`src/rtl/adc_spi_rd.sv`:
```
`timescale 1ns/1ps
// adc_spi_rd: SPI master that clocks one FRAME_BITS-long conversion out of an ADC and keeps the last 12 bits.
// Optional macro ADC_AVG4_EN: one request runs four frames and reports the truncated mean of the samples.
module adc_spi_rd #(
    parameter int CLK_DIV    = 2,
    parameter int FRAME_BITS = 16
) (
    input  logic        clk,
    input  logic        rst_n,
    input  logic        adc_go,
    output logic        adc_done,
    output logic        adc_busy,
    output logic [11:0] adc_data,
    output logic        adc_sclk,
    output logic        adc_cs_n,
    input  logic        adc_dout
);

    typedef enum logic [2:0] {
        IDLE  = 3'd0,
        SETUP = 3'd1,
        SHIFT = 3'd2,
        HOLD  = 3'd3,
        DONE  = 3'd4
    } state_t;

    localparam logic [7:0] HALF_LD  = 8'(CLK_DIV - 1);
    localparam logic [5:0] BIT_LAST = 6'(FRAME_BITS - 1);

    state_t                state_q, state_d;
    logic [7:0]            cnt_q, cnt_d;
    logic [5:0]            bit_q, bit_d;
    logic                  half_q, half_d;
    logic [FRAME_BITS-1:0] shreg_q, shreg_d;
    logic [11:0]           data_q, data_d;
    logic                  done_q, done_d;
    logic                  busy_q, busy_d;
    logic                  sclk_q, sclk_d;
    logic                  cs_n_q, cs_n_d;
    logic                  start_s;

`ifdef ADC_AVG4_EN
    logic [13:0]           acc_q, acc_d;
    logic [13:0]           sum_s;
    logic [1:0]            frame_q, frame_d;
    logic                  avg_run_q, avg_run_d;

    // Frames 2..4 of an averaging run start on their own after the gap cycle.
    assign start_s = adc_go | avg_run_q;
`else
    assign start_s = adc_go;
`endif

    // Next-state, counters, shift register and registered-output decode.
    always_comb begin
        state_d = state_q;
        cnt_d   = cnt_q;
        bit_d   = bit_q;
        half_d  = half_q;
        shreg_d = shreg_q;
        data_d  = data_q;
        done_d  = 1'b0;
`ifdef ADC_AVG4_EN
        acc_d     = acc_q;
        frame_d   = frame_q;
        avg_run_d = avg_run_q;
        sum_s     = acc_q + {2'b00, shreg_q[11:0]};
`endif
        case (state_q)
            IDLE: begin
                if (start_s) begin
                    state_d = SETUP;
                    cnt_d   = HALF_LD;
                end else begin
                    state_d = IDLE;
                end
            end
            SETUP: begin
                if (cnt_q == 8'd0) begin
                    state_d = SHIFT;
                    cnt_d   = HALF_LD;
                    half_d  = 1'b0;
                    bit_d   = 6'd0;
                end else begin
                    cnt_d = cnt_q - 8'd1;
                end
            end
            SHIFT: begin
                if (cnt_q == 8'd0) begin
                    cnt_d = HALF_LD;
                    if (!half_q) begin
                        // This edge raises SCLK, so it is also the sampling edge.
                        half_d  = 1'b1;
                        shreg_d = (shreg_q << 1) | {{(FRAME_BITS-1){1'b0}}, adc_dout};
                    end else if (bit_q == BIT_LAST) begin
                        state_d = HOLD;
                        half_d  = 1'b0;
                    end else begin
                        half_d = 1'b0;
                        bit_d  = bit_q + 6'd1;
                    end
                end else begin
                    cnt_d = cnt_q - 8'd1;
                end
            end
            HOLD: begin
                if (cnt_q == 8'd0) begin
                    state_d = DONE;
                end else begin
                    cnt_d = cnt_q - 8'd1;
                end
            end
            DONE: begin
                state_d = IDLE;
                cnt_d   = 8'd0;
                bit_d   = 6'd0;
`ifdef ADC_AVG4_EN
                if (frame_q == 2'd3) begin
                    data_d    = 12'(sum_s >> 2);
                    done_d    = 1'b1;
                    acc_d     = 14'd0;
                    frame_d   = 2'd0;
                    avg_run_d = 1'b0;
                end else begin
                    acc_d     = sum_s;
                    frame_d   = frame_q + 2'd1;
                    avg_run_d = 1'b1;
                end
`else
                data_d = shreg_q[11:0];
                done_d = 1'b1;
`endif
            end
            default: begin
                state_d = IDLE;
            end
        endcase

        sclk_d = ~((state_d == SHIFT) & ~half_d);
        cs_n_d = ~((state_d == SETUP) | (state_d == SHIFT));
`ifdef ADC_AVG4_EN
        busy_d = (state_d != IDLE) | avg_run_d;
`else
        busy_d = (state_d != IDLE);
`endif
    end

    // State and output registers with synchronous active-low reset.
    always_ff @(posedge clk) begin
        if (!rst_n) begin
            state_q   <= IDLE;
            cnt_q     <= 8'd0;
            bit_q     <= 6'd0;
            half_q    <= 1'b0;
            shreg_q   <= {FRAME_BITS{1'b0}};
            data_q    <= 12'd0;
            done_q    <= 1'b0;
            busy_q    <= 1'b0;
            sclk_q    <= 1'b1;
            cs_n_q    <= 1'b1;
`ifdef ADC_AVG4_EN
            acc_q     <= 14'd0;
            frame_q   <= 2'd0;
            avg_run_q <= 1'b0;
`endif
        end else begin
            state_q   <= state_d;
            cnt_q     <= cnt_d;
            bit_q     <= bit_d;
            half_q    <= half_d;
            shreg_q   <= shreg_d;
            data_q    <= data_d;
            done_q    <= done_d;
            busy_q    <= busy_d;
            sclk_q    <= sclk_d;
            cs_n_q    <= cs_n_d;
`ifdef ADC_AVG4_EN
            acc_q     <= acc_d;
            frame_q   <= frame_d;
            avg_run_q <= avg_run_d;
`endif
        end
    end

    assign adc_done = done_q;
    assign adc_busy = busy_q;
    assign adc_data = data_q;
    assign adc_sclk = sclk_q;
    assign adc_cs_n = cs_n_q;

endmodule

```
`config.mk`:
```
export PLATFORM = ihp-sg13g2
export DESIGN_NAME = adc_spi_rd
export DESIGN_NICKNAME = d
export VERILOG_FILES = /design/src/rtl/adc_spi_rd.sv
export SDC_FILE = /design/constraint.sdc
export NUM_CORES = 1
export LEC_CHECK = 0
export ABC_AREA = 1
export BUFFER_PORTS_ARGS = -buffer_cell sg13g2_buf_2
export CORE_ASPECT_RATIO = 0.6
export CORE_UTILIZATION = 59
export DETAILED_ROUTE_END_ITERATION = 12
export PLACE_DENSITY_LB_ADDON = 0.15
export SYNTH_ARGS = -nofsm -noshare
export SYNTH_HDL_FRONTEND = slang
export SYNTH_SLANG_ARGS = --single-unit
```
`constraint.sdc`:
```
create_clock -name clk -period 1.7 [get_ports clk]
set_clock_uncertainty 0.2 [all_clocks]
set_input_delay 0.34 -clock clk [delete_from_list [all_inputs] [get_ports clk]]
set_output_delay 0.34 -clock clk [all_outputs]
set_load 0.005 [all_outputs]
```
Yosys cells after proc, flatten, opt, wreduce, memory -nomap -nowiden
Index checks and enable logic that the tools add are counted.
Cells by class
  muxes and demuxes: 21
  eq/ne operators: 13
  bitwise operators: 7
  reductions and logical operators: 9
  $add $sub $neg: 2
Operators by type and width (count)
  $pmux 8 s4: 1
  $mux 6: 4
  $mux 8: 3
  $pmux 6 s3: 1
  $mux 3: 5
  $ne 2x2->1 const B: 6
  $or 12x1->12: 1
  $pmux 3 s4: 1
  $eq 3x2->1 const B: 3
  $logic_not 8->1: 1
  $sub 8x1->8 const B: 1
  $add 6x1->6 const B: 1
  $eq 3x1->1 const B: 2
  $eq 6x4->1 const B: 1
  $reduce_and 3->1: 2
  $reduce_bool 3->1: 2
  $mux 1: 5
  $reduce_and 5->1: 1
  $not 1->1: 4
  $reduce_bool 4->1: 1
  $eq 3x3->1 const B: 1
  $logic_not 3->1: 1
  $pmux 1 s2: 1
  $reduce_or 2->1: 1
  other kinds (2): 2
Storage, ports and cells
  register bits: 46
  word-level logic and storage cells: 62
  output and inout port bits: 16

Longest topological paths before layout
Gate-level depths: netlist (run 1).
  depth after elaboration: 8
  gate-level depth with buffers: 10

Least setup slack after synthesis (run 1)
OpenSTA, ideal clock, no wires.
  kind: register to register
  from: register cnt_q[0]
  to: register cnt_q[2]
  path slack: 0.283 ns
  data required time: 1.379 ns
  period minus slack after synthesis: 1.417 ns
  setup time: 0.121 ns
  arrival: 1.096 ns
  path buffers: 1
  cell stages (with the launch flop): 9
  cell sequence: dfrbpq_1 > nor2_2 > nand3_1 > nor3_1 > nand3_1 > nand2_1 > buf_8 > o21ai_1 > nor2_1
On the way
  cells in the longest elaborated chain, start to end: 3
  elaborated cells on any way between the ends: 7
  those cells by class: add/sub (1); eq/ne (1); mux (3); reduce/logical (2)
RTL lines
  from (decl): RTL line 31  | logic [7:0] cnt_q, cnt_d;
  from (signal assigned): RTL line 168  | cnt_q <= cnt_d;
  $sub 8x1->8 or $logic_not 8->1 (tied branches)
  $mux 8 (tied with other cells): RTL line 79, 89
  $pmux 8 s4 or $reduce_and 3->1 (tied branches)
Several ways; a longest one is shown, not always the timed one. The select of a mux whose other input is x is not followed.
A chain may end at the register's enable or synchronous reset.

Worst setup path after layout (run 1)
  from: register cnt_q[0]
  to: register bit_q[3]
On the way
  cells in the longest elaborated chain, start to end: 3
  elaborated cells on any way between the ends: 4
  those cells by class: eq/ne (2); reduce/logical (2)
RTL lines
  $logic_not 8->1 (*): RTL line 79, 89
  $ne 2x2->1 (no source line)
  $reduce_and 5->1 (no source line) (*)
  to (signal assigned): RTL line 169  | bit_q <= bit_d;
  to (decl): RTL line 32  | logic [5:0] bit_q, bit_d;
Every way passes the cells marked *; elsewhere a longest branch is shown, timed or not.

==> key figures, run 1 <==
Synth
  – Synth Instances: 278
  – Register bit total from synthesis: 46
  – Synth unique cells: 22
  – Mean area per synthesized cell: 14.97 um^2
  – Register area share after synthesis: 0.5414
  – Syn Std Cell Area: 4162 um^2
  – Yosys warnings: 1

Die
  – Die ar.: 14350 um^2
  – # Taps: 0
  – Starting Density: 0.6372
  – Die height: 100.1 um
  – Ports: 20
  – DIE WIDTH: 143.4 um
  – Cell Rows: 16
  – Core ar.: 6532 um^2

Setup path
  – Largest stage delay on the critical path: 0.23 ns
  – Crit path max-delay cell type: dfrbpq_1
  – Crit Path Class: reg -> reg
  – Crit path max-delay family: simple AND/OR/NAND/NOR gates
  – WP data required: 1.60 ns
  – RR Endpoint: bit_q[3]
  – R2R Path Start: cnt_q[0]
  – CP arrival: 1.52 ns
  – Crit end category: flip-flop
  – Critical Path Start Type: flip-flop
  – R2R depth: 9
  – Crit-path cells: nor2_2 > nand3_1 > nor2_2 > nand3_1 > buf_1 > nand2_2 > buf_1 > nand4_1 > a21oi_1
  – R2r setup slk: 0.09 ns
  – CP max FO: 6
  – WP buf/inv: 2
  – Worst path depth: 9

STA
  – Final hold vios: 0
  – Pins over their fanout limit: 0
  – Final Setup Violations: 0
  – Final Max Slew Viols: 0
  – Worst Max-Slew Pin Slew: 0.2279 ns
  – Final Cycle Share: 0.9489
  – Max_slew headroom: 0.9091
  – Tmin final: 1.613 ns
  – Fmax: 619.9 MHz

Cells and area
  – N_diodes: 0
  – Area Overhead vs Synth: 18.22%
  – Nets: 377
  – Number of fill cells: 318
  – Final non-filler cell total: 373
  – Layout cell share with drive strength beyond 1: 0.1019
  – Layout Utilization: 0.7533

Clocking
  – Deepest clock path buffer count: 2
  – Later-pin clock latency in the skew report: 0.23 ns
  – Reg clk slew, reported paths: 0.05 ns
  – CTS tree: done
  – Total CTS buffers: 9
  – CTS Root Cell: buf_4
  – Clock Sinks: 46
  – H-tree lvl count: 3

Drt
  – Initial DRC count: 59
  – DRC: 0
  – Antenna Nets Post-Route: 0
  – TritonRoute pass-1 iters: 4
  – Via count: 1973
  – Routed WL: 6617 um
  – Via-per-instance ratio: 5.290
  – Routed len/inst: 17.74 um

GRT
  – First-pass GRT wire length: 11100 um
  – Initial antenna violation count: 0
  – GRT overflow: 0
  – Pin count of the biggest net entering global routing: 9
  – Vias in the first global route: 1996
  – Total track usage: 0.06938

Power
  – Clock power frac: 0.133
  – Seq pwr share: 0.581
  – VDD IR max: 0.005608 V
  – Switching part of the total power: 0.2729
  – PD cells: 640.1 nW/um^2
  – Overall power: 0.003150 W
  – Combinational Power Share: 0.286
  – Internal power: 0.002290 W
  – Net Sw Power: 0.0008598 W
  – Leak Pwr: 119.3 nW

Hold path
  – Hold Startpoint: adc_data[5]
  – Hold depth: 2
  – Worst min path class: reg -> reg
  – Worst-case hold path end point: adc_data[5]

Run status
  – Status: complete, no violations

Place
  – DP HPWL: 5185 um
  – Port bufs: 19
  – Cell count after placement: 357
  – Gpl congestion: 0.4682

Job
  – Max Cap Viol: 0
[worst reg2reg max path, stage by stage, from the launching register on]
cell	delay, ns
dfrbpq_1	0.23
nor2_2	0.09
nand3_1	0.16
nor2_2	0.09
nand3_1	0.18
buf_1	0.12
nand2_2	0.05
buf_1	0.13
nand4_1	0.12
a21oi_1	0.10
[per-stage QoR]
step	setup TNS, ns	cell area (um^2)	hold slack (ns)	setup WS, ns
floorplan	0	4489	0.06747	0.2833
global placement	0	4737	0.07473	0.1694
detailed placement	0	4737	0.07853	0.1150
CTS	0	4879	0.09155	0.09039
global route	-0.3604	4921	0.1006	-0.03760
finish	0	4921	0.08655	0.08690
[metal layers]
layer | track usage | routed length (um) | vias up
Metal5 | 0 | 14 | -
Metal4 | 0.002013 | 123 | 4
Metal3 | 0.1228 | 3335 | 36
Metal2 | 0.1570 | 3144 | 848
Metal1 | - | - | 1085
[cells by family (layout without fill, tap and decap cells)]
kind of cell	after synthesis	after routing	share of synthesized area
and+or+nand+nor	103	103	0.2106
AOI/OAI and AO/OA	69	69	0.1508
buffers and inverters	56	106	0.08501
DFF	46	46	0.5414
xor gates and xnor gates	3	3	0.01046
other	1	46	0.001744
[power groups by stage]
stage | Combinational (W) | Clock (W) | Sequential, W
floorplan | 0.000632 | 0 | 0.00182
global placement | 0.000801 | 0 | 0.00184
detailed placement | 0.000816 | 0 | 0.00185
CTS | 0.000825 | 0.000430 | 0.00183
global route | 0.00102 | 0.000473 | 0.00184
finish | 0.000901 | 0.000420 | 0.00183
[timing repair]
| item | CTS | global route |
|---|---|---|
| setup endpoints to repair | 0 | 20 |
| hold buffers | 0 | 0 |
| setup buffers | 0 | 5 |
| resized for setup | 0 | 3 |
[cells in the mapped netlist, drive strengths merged]
master	instances	area, um^2
a22oi	1	10.85
nand3b	1	12.70
dfrbpq	46	2253
a21oi	42	381.0
xnor2	3	43.55
tiehi	1	7.258
inv	47	255.8
and2	1	9.072
nand4	9	97.98
nor3	5	45.36
nand2b	1	14.52
nand3	16	145.2
nand2	31	232.2
o21ai	26	235.9
buf	9	97.98
nor2b	12	108.9
nor2	27	210.5
[how the worst max path moves through the flow]
stage	start	endpoint	slack [ns]
floorplan	cnt_q[0]	cnt_q[2]	0.28
global placement	cnt_q[0]	shreg_q[0]	0.17
detailed placement	cnt_q[0]	shreg_q[2]	0.12
CTS	cnt_q[0]	shreg_q[2]	0.09
global route	cnt_q[0]	cnt_q[5]	-0.04
finish	cnt_q[0]	bit_q[3]	0.09
[placed cells by master (no fill, tap or decap), drive strengths merged]
cell type	n
a21oi	42
a22oi	1
and2	1
buf	57
dfrbpq	46
inv	49
nand2	31
nand2b	1
nand3	16
nand3b	1
nand4	9
nor2	27
nor2b	12
nor3	5
o21ai	26
tiehi	46
xnor2	3
[flip-flops by register name, indices dropped and copies added, names as in the netlist]
| signal | flops |
|---|---|
| bit_q | 6 |
| adc_sclk | 1 |
| adc_cs_n | 1 |
| adc_data | 12 |
| half_q | 1 |
| shreg_q | 12 |
| cnt_q | 8 |
| adc_done | 1 |
| adc_busy | 1 |
| state_q | 3 |
[layout make-up]
cell class / count / area [um^2] / share of cell area
tie: 46 / 333.8 / 0.06785
timing repair buffer: 48 / 388.3 / 0.07891
clock buffer: 9 / 130.6 / 0.02655
sequential: 46 / 2253 / 0.4580
multi-input combinational: 175 / 1548 / 0.3145
inverter: 47 / 255.8 / 0.05199
clock inverter: 2 / 10.89 / 0.002212
Power figures use the tool's default switching activity.
==> run 2, diff against run 1 <==
--- a/config.mk
+++ b/config.mk
@@ -8,6 +8,7 @@
 export ABC_AREA = 1
 export BUFFER_PORTS_ARGS = -buffer_cell sg13g2_buf_2
 export CORE_ASPECT_RATIO = 0.6
+export CORE_MARGIN = 20
 export CORE_UTILIZATION = 59
 export DETAILED_ROUTE_END_ITERATION = 12
 export PLACE_DENSITY_LB_ADDON = 0.15
==> key figures, run 2 (synthesis results as in run 1) <==
Run status
  – Status: complete, no violations (unchanged)

Cells and area
  – Nets: 371 (was 377)
  – Layout cell share with drive strength beyond 1: 0.09809 (was 0.1019)
  – Commonest non-fill, non-tap cell in the layout: inv_1 (unchanged)
  – Commonest non-fill, non-tap cells in the layout: inv_1 (49), dfrbpq_1 (46), tiehi (46) (unchanged)
  – N_diodes: 0 (unchanged)
  – Area Overhead vs Synth: 17.09% (was 18.22%)

GRT
  – First-pass GRT wire length: 11120 um (was 11100 um)
  – Initial antenna violation count: 0 (unchanged)
  – Vias in the first global route: 2036 (was 1996)
  – Total track usage: 0.06314 (was 0.06938)
  – GRT overflow: 0 (unchanged)
  – Pin count of the biggest net entering global routing: 9 (unchanged)

Setup path
  – WP data required: 1.61 ns (was 1.60 ns)
  – Crit-path cells: inv_1 > nand2_1 > nor2_2 > inv_1 > nor2_1 > nor2_2 > nand3_1 > buf_1 > nand2_1 > a21oi_1 (was nor2_2 > nand3_1 > nor2_2 > nand3_1 > buf_1 > nand2_2 > buf_1 > nand4_1 > a21oi_1)
  – Crit Path Class: reg -> reg (unchanged)
  – Critical Path Start Type: flip-flop (unchanged)
  – CP arrival: 1.50 ns (was 1.52 ns)
  – Largest stage delay on the critical path: 0.22 ns (was 0.23 ns)
  – Crit path max-delay cell type: dfrbpq_1 (unchanged)
  – Crit path max-delay family: simple AND/OR/NAND/NOR gates (unchanged)
  – Crit end category: flip-flop (unchanged)
  – WP buf/inv: 3 (was 2)
  – CP max FO: 7 (was 6)
  – R2r setup slk: 0.11 ns (was 0.09 ns)

Job
  – Max Cap Viol: 0 (unchanged)

STA
  – Max_slew headroom: 0.9041 (was 0.9091)
  – Final Max Slew Viols: 0 (unchanged)
  – Worst Max-Slew Pin Slew: 0.2406 ns (was 0.2279 ns)
  – Pins over their fanout limit: 0 (unchanged)
  – Final Cycle Share: 0.9351 (was 0.9489)
  – RSZ-0062 raised after global routing: false
  – Tmin final: 1.590 ns (was 1.613 ns)
  – Final hold vios: 0 (unchanged)
  – Setup TNS: 0 ns (unchanged)
  – Fmax: 629.1 MHz (was 619.9 MHz)
  – Final Setup Violations: 0 (unchanged)
  – Smallest hold slack: 0.08834 ns (was 0.08655 ns)

Drt
  – TritonRoute pass-1 iters: 4 (unchanged)
  – Metal4 wire len: 132 um (was 123 um)
  – Via count: 1975 (was 1973)
  – DRC: 0 (unchanged)
  – Highest metal used: Metal5 (unchanged)
  – Wl on Metal2: 3026 um (was 3144 um)
  – Via-per-instance ratio: 5.381 (was 5.290)
  – Routed len/inst: 18.01 um (was 17.74 um)
  – Routed WL: 6608 um (was 6617 um)
  – Metal3 Wirelength: 3441 um (was 3335 um)
  – Initial DRC count: 112 (was 59)
  – Antenna Nets Post-Route: 0 (unchanged)

Die
  – Core ar.: 6532 um^2 (unchanged)
  – Die ar.: 15590 um^2 (was 14350 um^2)
  – # Taps: 0 (unchanged)
  – Cell Rows: 16 (unchanged)
  – Ports: 20 (unchanged)
  – Die height: 105.1 um (was 100.1 um)
  – DIE WIDTH: 148.4 um (was 143.4 um)
  – Starting Density: 0.6372 (unchanged)

Clocking
  – CTS Root Cell: buf_4 (unchanged)
  – Clock Sinks: 46 (unchanged)
  – Post-CTS resize count: 0 (unchanged)
  – Deepest clock path buffer count: 2 (unchanged)
  – Total CTS buffers: 9 (unchanged)
  – Reg clk slew, reported paths: 0.04 ns (was 0.05 ns)
  – Later-pin clock latency in the skew report: 0.23 ns (about the same)
  – CTS tree: done (unchanged)
  – H-tree lvl count: 3 (unchanged)

Power
  – PD cells: 636.3 nW/um^2 (was 640.1 nW/um^2)
  – Leak Pwr: 122.9 nW (was 119.3 nW)
  – VDD IR max: 0.005173 V (was 0.005608 V)

Place
  – DP HPWL: 5102 um (was 5185 um)
  – Port bufs: 19 (unchanged)
  – Gpl congestion: 0.4897 (was 0.4682)

Hold path
  – Worst min path class: reg -> reg (unchanged)
## run 2: repair_timing
action                                  in CTS  in global routing
setup buffers                                0                  2
hold buffers                                 0                  0
endpoints found under the setup margin       0                  4
## run 2: worst paths after layout
path                              startpoint  cells past startpoint            to
worst max-delay path              state_q[2]                     10      bit_q[0]
worst min-delay path            adc_data[11]                      2  adc_data[11]
worst max register to register    state_q[2]                     10      bit_q[0]
worst min register to register  adc_data[11]                      2  adc_data[11]
## run 2: routing by layer
layer   vias to the layer above  GRT usage
Metal1                     1069          -
Metal2                      853     0.1371
Metal3                       51     0.1174
Metal4                        2          0
Metal5                        -          0
## run 2: area by class of cell
class	count	area [um^2]
sequential	46	2253
multi-input combinational	175	1548
timing repair buffer	42	341.1
tie	46	333.8
clock inverter	2	10.89
clock buffer	9	130.6
fill	309	1658
inverter	47	255.8
## run 2: stage by stage
step | instance area [um^2] | util | total power [W] | worst slack (ns) | cells
floorplan | 4489 | - | 0.002449 | 0.2833 | 323
global placement | 4717 | 0.7222 | 0.002640 | 0.1886 | 354
detailed placement | 4717 | 0.7222 | 0.002656 | 0.1558 | 354
CTS | 4859 | 0.7439 | 0.003085 | 0.1353 | 365
global route | 4873 | 0.7461 | 0.003279 | 0.004684 | 367
finish | 4873 | 0.7461 | 0.003101 | 0.1104 | 367
## run 2: tightest hold or removal path: stages (launching register included)
cell	delay [ns]
dfrbpq_1	0.18
inv_1	0.03
a21oi_1	0.05
## run 2: power breakdown
part	internal, W	total [W]	switching (W)
logic	0.000337	0.000850	0.000514
registers	0.00173	0.00183	0.0000994
clock network	0.000198	0.000424	0.000226
total	0.00226	0.00310	0.000839
==> run 3, diff against run 2 <==
--- a/config.mk
+++ b/config.mk
@@ -9,7 +9,8 @@
 export BUFFER_PORTS_ARGS = -buffer_cell sg13g2_buf_2
 export CORE_ASPECT_RATIO = 0.6
 export CORE_MARGIN = 20
-export CORE_UTILIZATION = 59
+export CORE_UTILIZATION = 60
+export CTS_BUF_LIST = sg13g2_buf_8
 export DETAILED_ROUTE_END_ITERATION = 12
 export PLACE_DENSITY_LB_ADDON = 0.15
 export SYNTH_ARGS = -nofsm -noshare
==> constraint.sdc (replaced) <==
create_clock -name clk -period 1.6 [get_ports clk]
set_clock_uncertainty 0.2 [all_clocks]
set_input_delay 0.32 -clock clk [delete_from_list [all_inputs] [get_ports clk]]
set_output_delay 0.32 -clock clk [all_outputs]
set_load 0.005 [all_outputs]
==> key figures, run 3 (synthesis results as in run 1) <==
STA
  – Tmin final: 1.530 ns (was 1.590 ns)
  – Final setup margin: 0.07031 ns (was 0.1104 ns)
  – Pins over their fanout limit: 0 (unchanged)
  – Smallest hold slack: 0.08286 ns (was 0.08834 ns)
  – Final Cycle Share: 0.9561 (was 0.9351)
  – Fmax: 653.7 MHz (was 629.1 MHz)
  – Final Setup Violations: 0 (unchanged)
  – Worst Max-Slew Pin Slew: 0.2078 ns (was 0.2406 ns)
  – Final hold vios: 0 (unchanged)
  – Final Max Slew Viols: 0 (unchanged)
  – Max_slew headroom: 0.9171 (was 0.9041)

Cells and area
  – Commonest non-fill, non-tap cell in the layout: inv_1 (unchanged)
  – Footprint of the multi-input gates: 1562 um^2 (was 1548 um^2)
  – FF+latch area: 2255 um^2 (was 2253 um^2)
  – Commonest non-fill, non-tap cells in the layout: inv_1 (49), tiehi (46), dfrbpq_1 (45) (was inv_1 (49), dfrbpq_1 (46), tiehi (46))
  – Number of fill cells: 283 (was 309)
  – Nets: 377 (was 371)
  – Layout cell share with drive strength beyond 1: 0.1260 (was 0.09809)
  – Area Overhead vs Synth: 21.05% (was 17.09%)
  – N_diodes: 0 (unchanged)
  – Cell area after layout: 5039 um^2 (was 4873 um^2)

Clocking
  – H-tree lvl count: 3 (unchanged)
  – Later-pin clock latency in the skew report: 0.17 ns (was 0.23 ns)
  – Hold buffers post-CTS: 0 (unchanged)
  – Clock Sinks: 46 (unchanged)
  – Deepest clock path buffer count: 2 (unchanged)
  – CTS Root Cell: buf_8 (was buf_4)
  – Reg clk slew, reported paths: 0.03 ns (was 0.04 ns)
  – CTS tree: done (unchanged)
  – Total CTS buffers: 9 (unchanged)

Setup path
  – Critical Path Start Type: flip-flop (unchanged)
  – Crit path max-delay family: simple AND/OR/NAND/NOR gates (unchanged)
  – R2r setup slk: 0.07 ns (was 0.11 ns)
  – R2R Path Start: cnt_q[1] (was state_q[2])
  – Cell mode on critical path: nand3_1
  – Crit Path Class: reg -> reg (unchanged)
  – WP buf/inv: 2 (was 3)
  – Worst path depth: 11 (was 10)
  – WP data required: 1.45 ns (was 1.61 ns)
  – Largest stage delay on the critical path: 0.20 ns (was 0.22 ns)
  – Crit path max-delay cell type: dfrbpq_2 (was dfrbpq_1)
  – RR Endpoint: bit_q[5] (was bit_q[0])
  – Crit-path cells: nor2_2 > nand3_1 > nor2_2 > nand3_1 > buf_2 > nand2_2 > nand3_1 > buf_2 > nor2b_1 > nor2_1 > nor2_1 (was inv_1 > nand2_1 > nor2_2 > inv_1 > nor2_1 > nor2_2 > nand3_1 > buf_1 > nand2_1 > a21oi_1)
  – Setup crit end: bit_q[5] (was bit_q[0])
  – R2R depth: 11 (was 10)
  – Crit end category: flip-flop (unchanged)
  – CP arrival: 1.38 ns (was 1.50 ns)
  – Critical Path Start: cnt_q[1] (was state_q[2])
  – CP max FO: 4 (was 7)

Drt
  – Antenna Nets Post-Route: 0 (unchanged)
  – Via-per-instance ratio: 5.303 (was 5.381)
  – TritonRoute pass-1 iters: 4 (unchanged)
  – Initial DRC count: 87 (was 112)
  – Routed WL: 6412 um (was 6608 um)
  – Routed len/inst: 17.19 um (was 18.01 um)
  – Via count: 1978 (was 1975)
  – DRC: 0 (unchanged)

Power
  – Internal power: 0.002669 W (was 0.002262 W)
  – Switching part of the total power: 0.2606 (was 0.2707)
  – PD cells: 716.3 nW/um^2 (was 636.3 nW/um^2)
  – Overall power: 0.003609 W (was 0.003101 W)
  – Net Sw Power: 0.0009407 W (was 0.0008394 W)
  – Seq pwr share: 0.538 (was 0.589)
  – Combinational Power Share: 0.271 (was 0.274)
  – VDD IR max: 0.01287 V (was 0.005173 V)
  – Leak Pwr: 116.4 nW (was 122.9 nW)
  – Clock power frac: 0.191 (was 0.137)

GRT
  – GRT Max-Usage Layer: Metal2 (unchanged)
  – Metal3 Use GR: 0.1109 (was 0.1174)
  – Metal2 GRT Util: 0.1381 (was 0.1371)
  – GR Util Metal4: 0 (unchanged)
  – Vias in the first global route: 1972 (was 2036)
  – Initial antenna violation count: 0 (unchanged)
  – First-pass GRT wire length: 10870 um (was 11120 um)
  – GRT overflow: 0 (unchanged)
  – Total track usage: 0.06147 (was 0.06314)
  – Pin count of the biggest net entering global routing: 9 (unchanged)

Die
  – Die ar.: 15420 um^2 (was 15590 um^2)
  – Core ar.: 6474 um^2 (was 6532 um^2)
  – Starting Density: 0.6429 (was 0.6372)
  – Die height: 104.5 um (was 105.1 um)
  – Cell Rows: 16 (unchanged)
  – Ports: 20 (unchanged)
  – # Taps: 0 (unchanged)
  – DIE WIDTH: 147.5 um (was 148.4 um)

Place
  – Port bufs: 19 (unchanged)
  – Pre-CTS setup slack: 0.09144 ns (was 0.1558 ns)
  – Gpl congestion: 0.4934 (was 0.4897)
  – DP HPWL: 4961 um (was 5102 um)
  – Cell Area, Placed: 4743 um^2 (was 4717 um^2)

Run status
  – Status: complete, no violations (unchanged)

Hold path
  – Hold depth: 2 (unchanged)
  – Worst min path class: reg -> reg (unchanged)

Job
  – Max Cap Viol: 0 (unchanged)
-- run 3: power by group through the flow --
stage	Sequential [W]	Combinational (W)	Clock (W)
after detailed placement	0.00195	0.000883	0
final	0.00194	0.000976	0.000691
after CTS	0.00194	0.000888	0.000705
after floorplan	0.00193	0.000671	0
after global routing	0.00196	0.00111	0.000745
after global placement	0.00195	0.000873	0
-- run 3: area by class of cell --
class / count / share of cell area
Clock buffer: 9 / 0.04213
Multi-Input combinational cell: 175 / 0.3100
Timing Repair Buffer: 48 / 0.08102
Inverter: 47 / 0.05077
Clock inverter: 2 / 0.002161
Sequential cell: 46 / 0.4476
Tie cell: 46 / 0.06626
-- run 3: timing repair --
| action | CTS | global route |
|---|---|---|
| setup endpoints to repair | 0 | 21 |
| setup buffers | 0 | 7 |
| endpoints found under the hold margin | 0 | 0 |
| gates resized for setup | 0 | 6 |
-- run 3: per-stage QoR --
stage           TNS, ns    util  std cells
3_3_place_gp          0  0.7326        355
3_5_place_dp          0  0.7326        355
4_1_cts               0  0.7671        366
6_report              0  0.7783        373
5_1_grt        -0.05615  0.7783        373
2_1_floorplan         0       -        323
-- run 3: per-layer routing --
| metal | wire (um) | vias up |
|---|---|---|
| Metal5 | 0 | - |
| Metal4 | 173 | 0 |
| Metal3 | 3205 | 39 |
| Metal2 | 3033 | 857 |
| Metal1 | - | 1082 |
-- run 3: how the worst min path moves through the flow --
stage / startpoint / end / slack, ns
after floorplan: shreg_q[11] / shreg_q[11] / 0.07
after global placement: adc_data[5] / adc_data[5] / 0.08
after detailed placement: adc_data[1] / adc_data[1] / 0.08
after CTS: adc_data[11] / adc_data[11] / 0.09
after global routing: adc_data[9] / adc_data[9] / 0.10
final: adc_data[11] / adc_data[11] / 0.08
-- run 3: tightest hold or removal path, delay by kind of cell, from the launching register on --
| kind | cells | cell delay (ns) |
|---|---|---|
| flip-flops | 1 | 0.17 |
| buffers and inverters | 1 | 0.03 |
| AO/OA/AOI/OAI | 1 | 0.05 |
